File: config.mk
export PLATFORM = ihp-sg13g2
export DESIGN_NAME = jit_pipeline_vec_unpack
export DESIGN_NICKNAME = d
export VERILOG_FILES = /design/src/rtl/jit_pipeline_vec_unpack.sv
export SDC_FILE = /design/constraint.sdc
export NUM_CORES = 1
export LEC_CHECK = 0
export BUFFER_PORTS_ARGS = -buffer_cell sg13g2_buf_2
export CAP_MARGIN = 20
export CORE_ASPECT_RATIO = 1.25
export CORE_MARGIN = 25
export CORE_UTILIZATION = 49
export DETAILED_ROUTE_END_ITERATION = 10
export PLACE_DENSITY = 0.77
export SLEW_MARGIN = 20
export SYNTH_ARGS = -nofsm -noshare
export SYNTH_HDL_FRONTEND = slang
export SYNTH_SLANG_ARGS = --single-unit
File: constraint.sdc
create_clock -name sys_clk -period 1 [get_ports sys_clk]
set_input_delay 0.1 -clock sys_clk [delete_from_list [all_inputs] [get_ports sys_clk]]
set_output_delay 0.1 -clock sys_clk [all_outputs]
set_load 0.05 [all_outputs]
File: src/rtl/jit_pipeline_vec_unpack.sv
// -----------------------------------------------------------------------------
// jit_pipeline_vec_unpack
//
// Receive-side unpacker for JIT pipeline vectors. Packed words
// {tag, data, lo8} enter on a valid/ready stream and travel through a
// DEPTH-stage elastic pipeline. The pipeline supports backpressure and
// collapses bubbles. The last stage is split into its fields, and the
// redundant lo8 field is checked against the low bits of data. Words whose
// lo8 disagrees are flagged on out_err and can be counted in err_cnt.
//
// Build option:
//   JIT_UNPACK_ERRCNT_EN  defined   -> err_cnt is a 16-bit saturating count of
//                                      delivered erroneous words
//                         undefined -> err_cnt is tied to zero and has no flops
//
// Ports:
//   sys_clk    in   1                 clock, all state on the rising edge
//   sys_rst_n  in   1                 asynchronous active-low reset
//   in_valid   in   1                 input word valid
//   in_ready   out  1                 block can accept a word this cycle
//   in_vec     in   VW                packed word {tag, data, lo8}
//   out_valid  out  1                 output word valid
//   out_ready  in   1                 consumer accepts the output word
//   out_tag    out  1                 unpacked tag
//   out_data   out  DATA_W            unpacked data
//   out_lo8    out  LO_W              unpacked lo8
//   out_err    out  1                 lo8 != data[LO_W-1:0]; valid with out_valid
//   occupancy  out  $clog2(DEPTH+1)   number of occupied stages
//   err_cnt    out  16                saturating error-word count
// -----------------------------------------------------------------------------
module jit_pipeline_vec_unpack #(
    parameter int DEPTH  = 3,
    parameter int DATA_W = 16,
    parameter int LO_W   = 8,
    localparam int VW    = 1 + DATA_W + LO_W,
    localparam int OCC_W = $clog2(DEPTH + 1)
) (
    input  logic              sys_clk,
    input  logic              sys_rst_n,
    input  logic              in_valid,
    output logic              in_ready,
    input  logic [VW-1:0]     in_vec,
    output logic              out_valid,
    input  logic              out_ready,
    output logic              out_tag,
    output logic [DATA_W-1:0] out_data,
    output logic [LO_W-1:0]   out_lo8,
    output logic              out_err,
    output logic [OCC_W-1:0]  occupancy,
    output logic [15:0]       err_cnt
);

    // Stage state: one valid bit and one packed word per stage.
    // Stage 0 is nearest the input; stage DEPTH-1 drives the outputs.
    logic [DEPTH-1:0] v_q;
    logic [DEPTH-1:0] v_d;
    logic [VW-1:0]    word_q [DEPTH];
    logic [VW-1:0]    word_d [DEPTH];

    // adv[i]:  stage i hands its word downstream (or to the consumer) this cycle.
    // load[i]: stage i may capture from upstream this cycle.
    logic [DEPTH-1:0] adv;
    logic [DEPTH-1:0] load;

    // Advance is resolved from the output back toward the input. Therefore a
    // transfer at the output lets every full stage behind it move in the same
    // cycle. The full pipe then sustains one word per cycle, and ready stays
    // purely combinational.
    always_comb begin
        adv = '0;
        adv[DEPTH-1] = v_q[DEPTH-1] && out_ready;
        for (int i = DEPTH - 2; i >= 0; i--) begin
            adv[i] = v_q[i] && (!v_q[i+1] || adv[i+1]);
        end
        load = adv | ~v_q;
    end

    assign in_ready = load[0];

    // Word registers update only when a real word arrives. An emptied stage
    // therefore keeps its last contents, and the output fields hold while
    // the pipe is empty.
    always_comb begin
        v_d    = v_q;
        word_d = word_q;
        if (load[0]) begin
            v_d[0] = in_valid;
            if (in_valid) begin
                word_d[0] = in_vec;
            end
        end
        for (int i = 1; i < DEPTH; i++) begin
            if (load[i]) begin
                v_d[i] = v_q[i-1];
                if (v_q[i-1]) begin
                    word_d[i] = word_q[i-1];
                end
            end
        end
    end

    always_ff @(posedge sys_clk or negedge sys_rst_n) begin
        if (!sys_rst_n) begin
            v_q <= '0;
            for (int i = 0; i < DEPTH; i++) begin
                word_q[i] <= '0;
            end
        end else begin
            v_q <= v_d;
            for (int i = 0; i < DEPTH; i++) begin
                word_q[i] <= word_d[i];
            end
        end
    end

    // Field extraction from the last stage.
    logic [VW-1:0] last_word;
    assign last_word = word_q[DEPTH-1];

    assign out_valid = v_q[DEPTH-1];
    assign out_tag   = last_word[VW-1];
    assign out_data  = last_word[VW-2:LO_W];
    assign out_lo8   = last_word[LO_W-1:0];
    assign out_err   = (out_lo8 != out_data[LO_W-1:0]);

    always_comb begin
        occupancy = '0;
        for (int i = 0; i < DEPTH; i++) begin
            occupancy = occupancy + OCC_W'(v_q[i]);
        end
    end

`ifdef JIT_UNPACK_ERRCNT_EN
    function automatic logic [15:0] sat_inc16(input logic [15:0] cnt);
        return (cnt == 16'hFFFF) ? cnt : cnt + 16'd1;
    endfunction

    logic [15:0] err_cnt_q;
    logic [15:0] err_cnt_d;

    // A word is counted only when the consumer actually takes it, so a
    // stalled erroneous word is counted exactly once.
    always_comb begin
        err_cnt_d = err_cnt_q;
        if (out_valid && out_ready && out_err) begin
            err_cnt_d = sat_inc16(err_cnt_q);
        end
    end

    always_ff @(posedge sys_clk or negedge sys_rst_n) begin
        if (!sys_rst_n) begin
            err_cnt_q <= '0;
        end else begin
            err_cnt_q <= err_cnt_d;
        end
    end

    assign err_cnt = err_cnt_q;
`else
    assign err_cnt = 16'h0000;
`endif

endmodule

== Word level (Yosys, flattened, before mapping) ==
Index checks and enable logic that the tools add are counted.
Cells by class
  add/subtract/negate cells: 2
  $mul: 0
  divide/modulo/power cells: 0
  magnitude comparators: 0
  equal/unequal tests: 1
  shift-type cells: 0
  multiplexer cells: 0
  bitwise logic cells: 2
  reductions and logical operators: 10
Operators by type and width (number)
  $ne 8x8->1: 1
  $reduce_and 2->1: 3
  $logic_and 1x1->1: 3
  $not 3->3: 1
  $or 3x3->3: 1
  $add 1x1->2: 1
  $add 2x1->2: 1
  $logic_not 1->1: 2
  $logic_or 1x1->1: 2
Storage, ports and cells
  register bits after elaboration: 78
  latch bits: 0
  memory bits (writable): 0
  memory bits (read-only): 0
  logic and storage cells: 21
  memories: 0

== Depth between registers and ports, before layout ==
Gate-level depths: netlist (run 1).
  depth after elaboration: 7
  mapped depth: 5

== Worst setup path before layout (run 1) ==
Ideal clock, no wire load.
  path kind: reg2reg
  from: register v_q[2]
  to: register word_q[50] in the netlist's numbering
  arrival time: 1075 ps
  setup slack: -196 ps
  stages on the path, launching flop included: 6
  buffers on the path: 2
  cell sequence: dfrbpq_1 -> nand3b_1 -> o21ai_1 -> buf_8 -> buf_16 -> mux2_1
On the way
  cells in the longest elaborated chain, start to end: 7
  elaborated cells on any way between the ends: 8
  those cells by class: 1 x bitwise; 7 x reduce/logical
RTL lines
  start: declaration: line 55  | logic [DEPTH-1:0] v_q;
  start signal: assignment: line 109  | v_q <= v_d;
  $logic_not 1->1 or $logic_and 1x1->1 (tied branches): line 73, 71
  $logic_or 1x1->1 *: line 73  | adv[i] = v_q[i] && (!v_q[i+1] || adv[i+1]);
  $logic_and 1x1->1 *: line 73
  $logic_or 1x1->1 *: line 73
  $logic_and 1x1->1 *: line 73
  $or 3x3->3 *: line 75  | load = adv | ~v_q;
  $reduce_and 2->1 (no source line) *
  end signal: indexed assignment: line 111  | word_q[i] <= word_d[i];
  end: declaration: line 57  | logic [VW-1:0] word_q [DEPTH];
Every way passes the cells marked *; elsewhere a longest branch is shown, timed or not.
A chain may end at the register's enable or synchronous reset.

== Final worst setup path (run 1) ==
  from: register v_q[2]
  to: output port in_ready
On the way
  cells in the longest elaborated chain, start to end: 6
  elaborated cells on any way between the ends: 7
  those cells by class: 1 x bitwise; 6 x reduce/logical
RTL lines
  $logic_not 1->1 or $logic_and 1x1->1 (tied branches): line 73, 71
  $logic_or 1x1->1 *: line 73
  $logic_and 1x1->1 *: line 73
  $logic_or 1x1->1 *: line 73
  $logic_and 1x1->1 *: line 73
  $or 3x3->3 *: line 75
  end: declaration: line 41  | output logic in_ready,
Marks and branches as above.

==> results of run 1 <==
routing by layer:
metal	up-vias	GRT usage	wire length (um)
Metal1	1045	-	-
Metal2	836	0.1443	5840
Metal3	11	0.07966	4007
Metal4	0	0	74
Metal5	-	0	0
cell families after synthesis:
kind of cell | after synthesis | synth area share
flops | 78 | 0.6411
mux | 75 | 0.2298
buf+inv | 49 | 0.08067
simple gates | 11 | 0.01826
xor+xnor | 10 | 0.02435
compound gates | 3 | 0.004566
other cells | 1 | 0.001218
through the flow:
stage	setup slack, ps	total power [mW]	setup TNS, ps	util
3_5_place_dp	3.789	7.799	0	0.5510
2_1_floorplan	-75.11	7.243	-1631	-
6_report	-77.92	10.16	-1020	0.6618
4_1_cts	-106.3	10.14	-870.0	0.6471
5_1_grt	-177.7	10.57	-3483	0.6618
3_3_place_gp	19.94	7.749	0	0.5510
where the power goes:
part | switching, mW | internal (mW) | total (mW)
Sequential | 0.334 | 5.30 | 5.63
Combinational | 1.29 | 1.08 | 2.38
Clock | 0.792 | 1.35 | 2.15
Total | 2.42 | 7.74 | 10.2
layout by cell type (no fill, tap or decap):
master | synthesis | routed
mux2_1 | 70 | 70
dfrbpq_1 | 78 | 65
buf_2 | 2 | 61
buf_1 | 40 | 37
buf_8 | 3 | 34
dlygate4sd3_1 | 0 | 26
tielo | 1 | 16
dfrbpq_2 | 0 | 13
xor2_1 | 8 | 8
mux2_2 | 5 | 5
inv_1 | 2 | 4
nand2_2 | 2 | 3
nand2b_1 | 3 | 3
a21oi_2 | 0 | 2
xnor2_1 | 2 | 2
nor4_2 | 0 | 2
buf_4 | 0 | 2
buf_16 | 2 | 2
nand3b_1 | 1 | 1
or2_2 | 1 | 1
o21ai_1 | 1 | 1
nand2_1 | 2 | 1
how the worst min path moves through the flow:
| stage | startpoint | cells after the start | end |
|---|---|---|---|
| finish | sys_rst_n | 1 | last_word[2] |
| global route | sys_rst_n | 1 | last_word[2] |
| CTS | out_ready | 3 | v_q[2] |
| detailed placement | in_valid | 2 | v_q[0] |
| global placement | in_valid | 2 | v_q[0] |
| floorplan | sys_rst_n | 0 | last_word[0] |
layout make-up:
cell class	count	share of cell area
clock buffers	30	0.06204
clock inverters	2	0.001389
inverters	2	0.001389
multi-input cells	99	0.2153
flip-flops and latches	78	0.4905
tie cells	16	0.01481
repair buffers	132	0.2146
Yosys cell counts:
master	number
inv_1	2
buf_2	2
nor4_1	2
buf_8	3
nand2_2	2
a21oi_1	2
mux2_1	70
xnor2_1	2
buf_1	40
nand3b_1	1
tielo	1
mux2_2	5
dfrbpq_1	78
or2_2	1
o21ai_1	1
xor2_1	8
buf_16	2
nand2_1	2
nand2b_1	3
repair_timing:
item | 4_1_cts | 5_1_grt
pin swaps | 5 | 8
setup buffers | 8 | 11
setup endpoints to repair | 9 | 73
gates resized for setup | 23 | 13
hold buffers | 26 | 0
hold endpoints to repair | 26 | 0
state kept, by name (all words and copies together), names as in the netlist:
signal / flops
last_word: 25
word_q: 50
v_q: 3
==> flow_metrics.tcl, run 1 <==
set metrics [dict create \
    timing.fmax_mhz 927.7 \
    critPathTopFamily "simple AND/OR/NAND/NOR gates" \
    endpoint_kind "primary output" \
    path_depth 4 \
    insertion_delay_ps 330 \
    die_y_um 173.3 \
    cpPeakStageDelay_ps 200 \
    grt_max_degree 17 \
    slew_headroom 0.9148 \
    synth_cell_types 19 \
    start_util 0.5032 \
    rr_endpoint "word_q[67]" \
    crit_fanout 2 \
    drc 0 \
    dpl.hpwl_um 7464 \
    gp_congestion 0.5314 \
    rows 32 \
    cts_buffer_depth 2 \
    avgSynthCellArea_um2 26.26 \
    finalCritPeriodShare 1.078 \
    regArea_mm2 0.003845 \
    drtIter0Drc 62 \
    dieArea_mm2 0.02576 \
    regToRegStartpoint "v_q[2]" \
    syn_inst 227 \
    nets 375 \
    n_tap_cell 0 \
    ff2ff_setup_slack_ps -60 \
    setup_slack_ps -77.92 \
    drv_slew 0 \
    p_leak_nw 331.3 \
    fin_area_mm2 0.007838 \
    max_slew.worst_pin.slew_ps 213.6 \
    die_w_um 148.6 \
    critical_path.slowest_cell "dfrbpq_2" \
    syn2layout_area_growth_pct 31.51 \
    startpoint "v_q[2]" \
    maxCapViolCount 0 \
    vias_per_cell 5.270 \
    worst_hold_slack_ps 22.04 \
    clockRootBuffer "buf_4" \
    power_density_mw_per_mm2 1296 \
    grt_usage 0.05435 \
    fin_skew_ps 2.701 \
    finalWirelength_um 9922 \
    ant_nets 0 \
    min_period_ps 1078 \
    rsz0062_at_grt "yes" \
    status "finished with violations" \
    io_pins 75 \
    synth_area_mm2 0.005960 \
    yosysTopAreaCell "dfrbpq_1" \
    hold_path_class "in2async" \
    htreeDepth 4 \
    cts.sinks 78 \
    portBuffers 58 \
    multiInputGateArea_mm2 0.001687 \
    clkTransAtPathRegs_ps 30 \
    wl_per_cell_um 27.64 \
    drive_gt1_frac 0.3482 \
    antenna_found_initial 0 \
    place_area_mm2 0.006526 \
    reg2reg_depth 6 \
    crit_end "in_ready" \
    vias 1892 \
    cp_data_required_time_ps 900 \
    fillers 488 \
    grt.overflow.total 0 \
    dp.cells 282 \
    diodes 0 \
    cp.buffers_inverters 2 \
    core_area_mm2 0.01184 \
    ir_drop_mv 14.51 \
    critPathKind "reg2out" \
    violations "fanout limit, setup timing" \
    synth_top_cells_by_area "dfrbpq_1, mux2_1, buf_1" \
    first_pass_iters 4 \
    cp-start-kind "flop" \
    hold_violations 0 \
    yosysWarnings 1 \
    cts_tree "done" \
    setup_violations 27 \
    numCtsBuffers 17 \
    synth_top_cell_area_share 0.6411 \
    cp.arrival_ps 980 \
    ys_seq_area_frac 0.6411 \
    grt_pass1_vias 2105 \
    synth_seq_cells 78 \
    grt_pass1_wl_um 15020 \
    crit_chain "nand3b_1 > buf_2 > or2_2 > buf_8" \
    final_cells 359 \
    drv_fanout 1 \
]
Power figures use the tool's default switching activity.
==> run 2: changes to the inputs <==
Settings changed: PLACE_DENSITY 0.77 to 0.82, SKIP_CTS_REPAIR_TIMING set to 1.
==> run 2 against run 1 <==
The flow still finishes with violations (fanout limit, setup timing). Final cell count down 0.84%. Global-route usage barely moved. Largest cell class unchanged. Utilization is 1.1 points lower. Cell area down 1.6%. Sequential power is essentially flat. Clock skew is 0.86 ps higher. Die area stayed put.
==> flow_metrics.tcl, run 2 (same netlist as run 1, synthesis figures left out) <==
set metrics [dict create \
    insertion_delay_ps 330 \
    io_pins 75 \
    setup_violations 16 \
    layout_commonest_cell "mux2_1" \
    cp-start-kind "flop" \
    fin_area_mm2 0.007711 \
    grt_usage 0.05408 \
    setup-tns-final_ps -289.4 \
    slew_headroom 0.9077 \
    drc 0 \
    dp.cells 283 \
    final_cell_mix "mux2_1, dfrbpq_1, buf_2" \
    numCtsBuffers 17 \
    critPathKind "reg2out" \
    largest_reg_flops 50 \
    wirelength_metal2_um 5774 \
    nets 372 \
    cts.sinks 78 \
    violations "fanout limit, setup timing" \
    max_slew.worst_pin.slew_ps 231.5 \
    dieArea_mm2 0.02576 \
    p_leak_nw 335.3 \
    drv_fanout 1 \
    gp_congestion 0.5275 \
    wl_metal4_um 7 \
    hold_path_class "in2reg" \
    drive_gt1_frac 0.3399 \
    endpoint_kind "primary output" \
    grt_pass1_vias 1929 \
    rows 32 \
    portBuffers 58 \
    finalCritPeriodShare 1.092 \
    htreeDepth 4 \
    crit_fanout 2 \
    rsz0062_at_grt "yes" \
    top_register "word_q" \
    power_density_mw_per_mm2 1318 \
    maxCapViolCount 0 \
    cts_tree "done" \
    pre_cts_slack_ps 13.23 \
    cp.arrival_ps 990 \
    ff2ff_setup_slack_ps -20 \
    timing.fmax_mhz 916.1 \
    grt_pass1_wl_um 14570 \
    wl_per_cell_um 27.83 \
    syn2layout_area_growth_pct 29.38 \
    hold_violations 0 \
    ant_nets 0 \
    start_util 0.5032 \
    fillers 500 \
    status "finished with violations" \
    drtIter0Drc 118 \
    vias_per_cell 5.267 \
    final_cells 356 \
    setup_slack_ps -91.60 \
    clockRootBuffer "buf_4" \
    diodes 0 \
    antenna_found_initial 0 \
    place_area_mm2 0.006457 \
    first_pass_iters 4 \
    die_y_um 173.3 \
    grt.overflow.total 0 \
    vias 1875 \
    die_w_um 148.6 \
    fin_skew_ps 3.562 \
    dpl.hpwl_um 7685 \
    core_area_mm2 0.01184 \
    clkTransAtPathRegs_ps 30 \
    drv_slew 0 \
    cp_data_required_time_ps 900 \
    cts_buffer_depth 2 \
    worst_hold_slack_ps 9.741 \
    min_period_ps 1092 \
    grt_max_degree 17 \
    finalWirelength_um 9907 \
    ir_drop_mv 13.90 \
    n_tap_cell 0 \
    dr_wl_metal3_um 4125 \
]
run 2: cell types whose count changed in the layout (fill, tap and decap cells not counted), sizes merged:
cell         delta
buf             -4
dlygate4sd3     +1
run 2: worst paths after layout:
kind,start,end,depth (start not counted)
max,last_word[3],out_err,4
min,out_ready,v_q[2],3
max reg2reg,v_q[2],word_q[74],6
min reg2reg,word_q[27],word_q[27],1
max in group asynchronous,sys_rst_n,last_word[17],4
min in group asynchronous,sys_rst_n,word_q[32],2
run 2: area by class of cell:
cell class	instances	area, um^2	share of cell area
Tie cell	16	116.1	0.01506
Inverter	2	10.89	0.001412
Multi-Input combinational cell	99	1687	0.2188
Sequential cell	78	3847	0.4988
Timing Repair Buffer	129	1553	0.2014
Clock buffer	30	486.3	0.06306
Clock inverter	2	10.89	0.001412
run 2: through the flow:
step	utilization	total power, mW
2_1_floorplan	-	7.243
3_3_place_gp	0.5452	7.710
3_5_place_dp	0.5452	7.776
4_1_cts	0.5872	9.950
5_1_grt	0.6510	10.55
6_report	0.6510	10.17
run 2: critical path: stages, from the launching register on:
cell and delay, ps:
dfrbpq_2 190, xor2_1 110, nor4_2 180, nand2_2 80, buf_8 100
run 2: report_power, final:
group	internal (mW)	switching [mW]	total, mW
logic	1.05	1.30	2.35
registers	5.30	0.341	5.64
clock network	1.36	0.818	2.17
total	7.70	2.46	10.2
run 2: layer usage:
layer,track usage,share of wire
Metal2,0.1408,0.58
Metal3,0.08145,0.42
Metal4,0,0.00071
Metal5,0,0
==> run 3: changes to the inputs <==
Settings changed: MAX_ROUTING_LAYER set to Metal4.
==> run 3 against run 2 <==
The flow still finishes with violations (fanout limit, setup timing). Via count decreased by 0.80%. Sequential power is essentially flat. Clock power about the same. Critical path type unchanged. Largest cell class unchanged. Largest power group unchanged. Highest routed layer unchanged.
==> flow_metrics.tcl, run 3 (same netlist as run 1, synthesis figures left out) <==
set metrics [dict create \
    setup_violations 14 \
    setup_slack_ps -98.93 \
    largest_reg_flops 50 \
    io_pins 75 \
    diodes 0 \
    vias 1860 \
    nets 369 \
    final_cell_mix "mux2_1, dfrbpq_1, buf_2" \
    ir_drop_mv 13.79 \
    rsz0062_at_grt "yes" \
    min_period_ps 1099 \
    cp_data_required_time_ps 900 \
    critPathKind "reg2out" \
    p_leak_nw 336.7 \
    grt_pass1_wl_um 14640 \
    grt.overflow.total 0 \
    cp.arrival_ps 1000 \
    fin_skew_ps 4.937 \
    cts_buffer_depth 2 \
    top_register "word_q" \
    core_area_mm2 0.01184 \
    wirelength_metal2_um 5646 \
    cp-start-kind "flop" \
    grt_usage 0.07480 \
    drv_slew 0 \
    p_seq_frac 0.557 \
    pre_cts_slack_ps 13.23 \
    numCtsBuffers 17 \
    timing.fmax_mhz 910.0 \
    syn2layout_area_growth_pct 28.71 \
    top_layer "Metal4" \
    endpoint_kind "primary output" \
    hold_path_class "in2reg" \
    drc 0 \
    violations "fanout limit, setup timing" \
    dieArea_mm2 0.02576 \
    cts.sinks 78 \
    ant_nets 0 \
    drtIter0Drc 121 \
    grt_pass1_vias 1941 \
    regArea_mm2 0.003843 \
    wl_metal4_um 50 \
    dpl.hpwl_um 7685 \
    drive_gt1_frac 0.3371 \
    cts_tree "done" \
    power_frac_comb 0.228 \
    drv_fanout 1 \
    clkTransAtPathRegs_ps 30 \
    power.switching_mw 2.445 \
    die_w_um 148.6 \
    final_cells 353 \
    p_int_mw 7.678 \
    n_tap_cell 0 \
    place_area_mm2 0.006457 \
    grt_max_degree 17 \
    fillers 504 \
    clockRootBuffer "buf_4" \
    fin_area_mm2 0.007671 \
    power_density_mw_per_mm2 1320 \
    status "finished with violations" \
    wl_per_cell_um 27.81 \
    hold_violations 0 \
    p_sw_frac 0.2415 \
    dr_wl_metal3_um 4121 \
    antenna_found_initial 0 \
    multiInputGateArea_mm2 0.001687 \
    first_pass_iters 4 \
    htreeDepth 4 \
    insertion_delay_ps 330 \
    gp_congestion 0.6541 \
    finalPower_mw 10.12 \
    start_util 0.5032 \
    rows 32 \
    clkPwrFrac 0.215 \
    layout_commonest_cell "mux2_1" \
    dp.cells 283 \
    slew_headroom 0.9086 \
    crit_fanout 2 \
    finalWirelength_um 9818 \
    vias_per_cell 5.269 \
    finalCritPeriodShare 1.099 \
    portBuffers 58 \
    max_slew.worst_pin.slew_ps 229.1 \
    maxCapViolCount 0 \
    die_y_um 173.3 \
]
-- run 3: cell count changes in the layout (fill, tap and decap cells not counted) --
cell	before	now
dfrbpq_2	14	12
buf_2	60	61
buf_1	38	35
buf_8	28	27
dfrbpq_1	64	66
-- run 3: cell type report --
class,instances,area share
Clock buffer,30,0.06339
Clock inverter,2,0.001419
Inverter,2,0.001419
Multi-Input combinational cell,99,0.2200
Sequential cell,78,0.5009
Tie cell,16,0.01514
Timing Repair Buffer,126,0.1977
-- run 3: path summary, 6_finish.rpt --
kind,startpoint,end,slack [ps],depth (start not counted)
setup / recovery,last_word[3],out_err,-100,4
hold / removal,out_ready,v_q[2],7,3
setup reg to reg,v_q[2],word_q[64],-20,6
hold reg to reg,word_q[27],last_word[2],310,1
max in group asynchronous,sys_rst_n,last_word[17],260,4
min in group asynchronous,sys_rst_n,word_q[32],350,2
-- run 3: power groups by stage --
stage / Sequential [mW] / Combinational [mW] / Clock [mW]
finish: 5.64 / 2.31 / 2.17
global route: 5.72 / 2.47 / 2.32
CTS: 5.63 / 2.12 / 2.20
detailed placement: 5.66 / 2.11 / 0
global placement: 5.62 / 2.09 / 0
floorplan: 5.55 / 1.69 / 0
-- run 3: through the flow --
stage	hold WS (ps)	setup TNS [ps]	utilization
finish	7.069	-331.3	0.6477
global route	4.971	-2222	0.6477
CTS	-77.72	-536.3	0.5872
detailed placement	273.5	0	0.5452
global placement	271.2	0	0.5452
floorplan	196.8	-1631	-
-- run 3: metal layers --
layer,vias to the layer above,track usage
Metal1,1023,-
Metal3,4,0.08117
Metal5,-,-
Metal2,833,0.1415
Metal4,0,0
-- run 3: critical path, stage by stage (launching register included) --
cell,delay [ps]
dfrbpq_2,190
xor2_1,110
nor4_2,190
nand2_2,80
buf_8,100
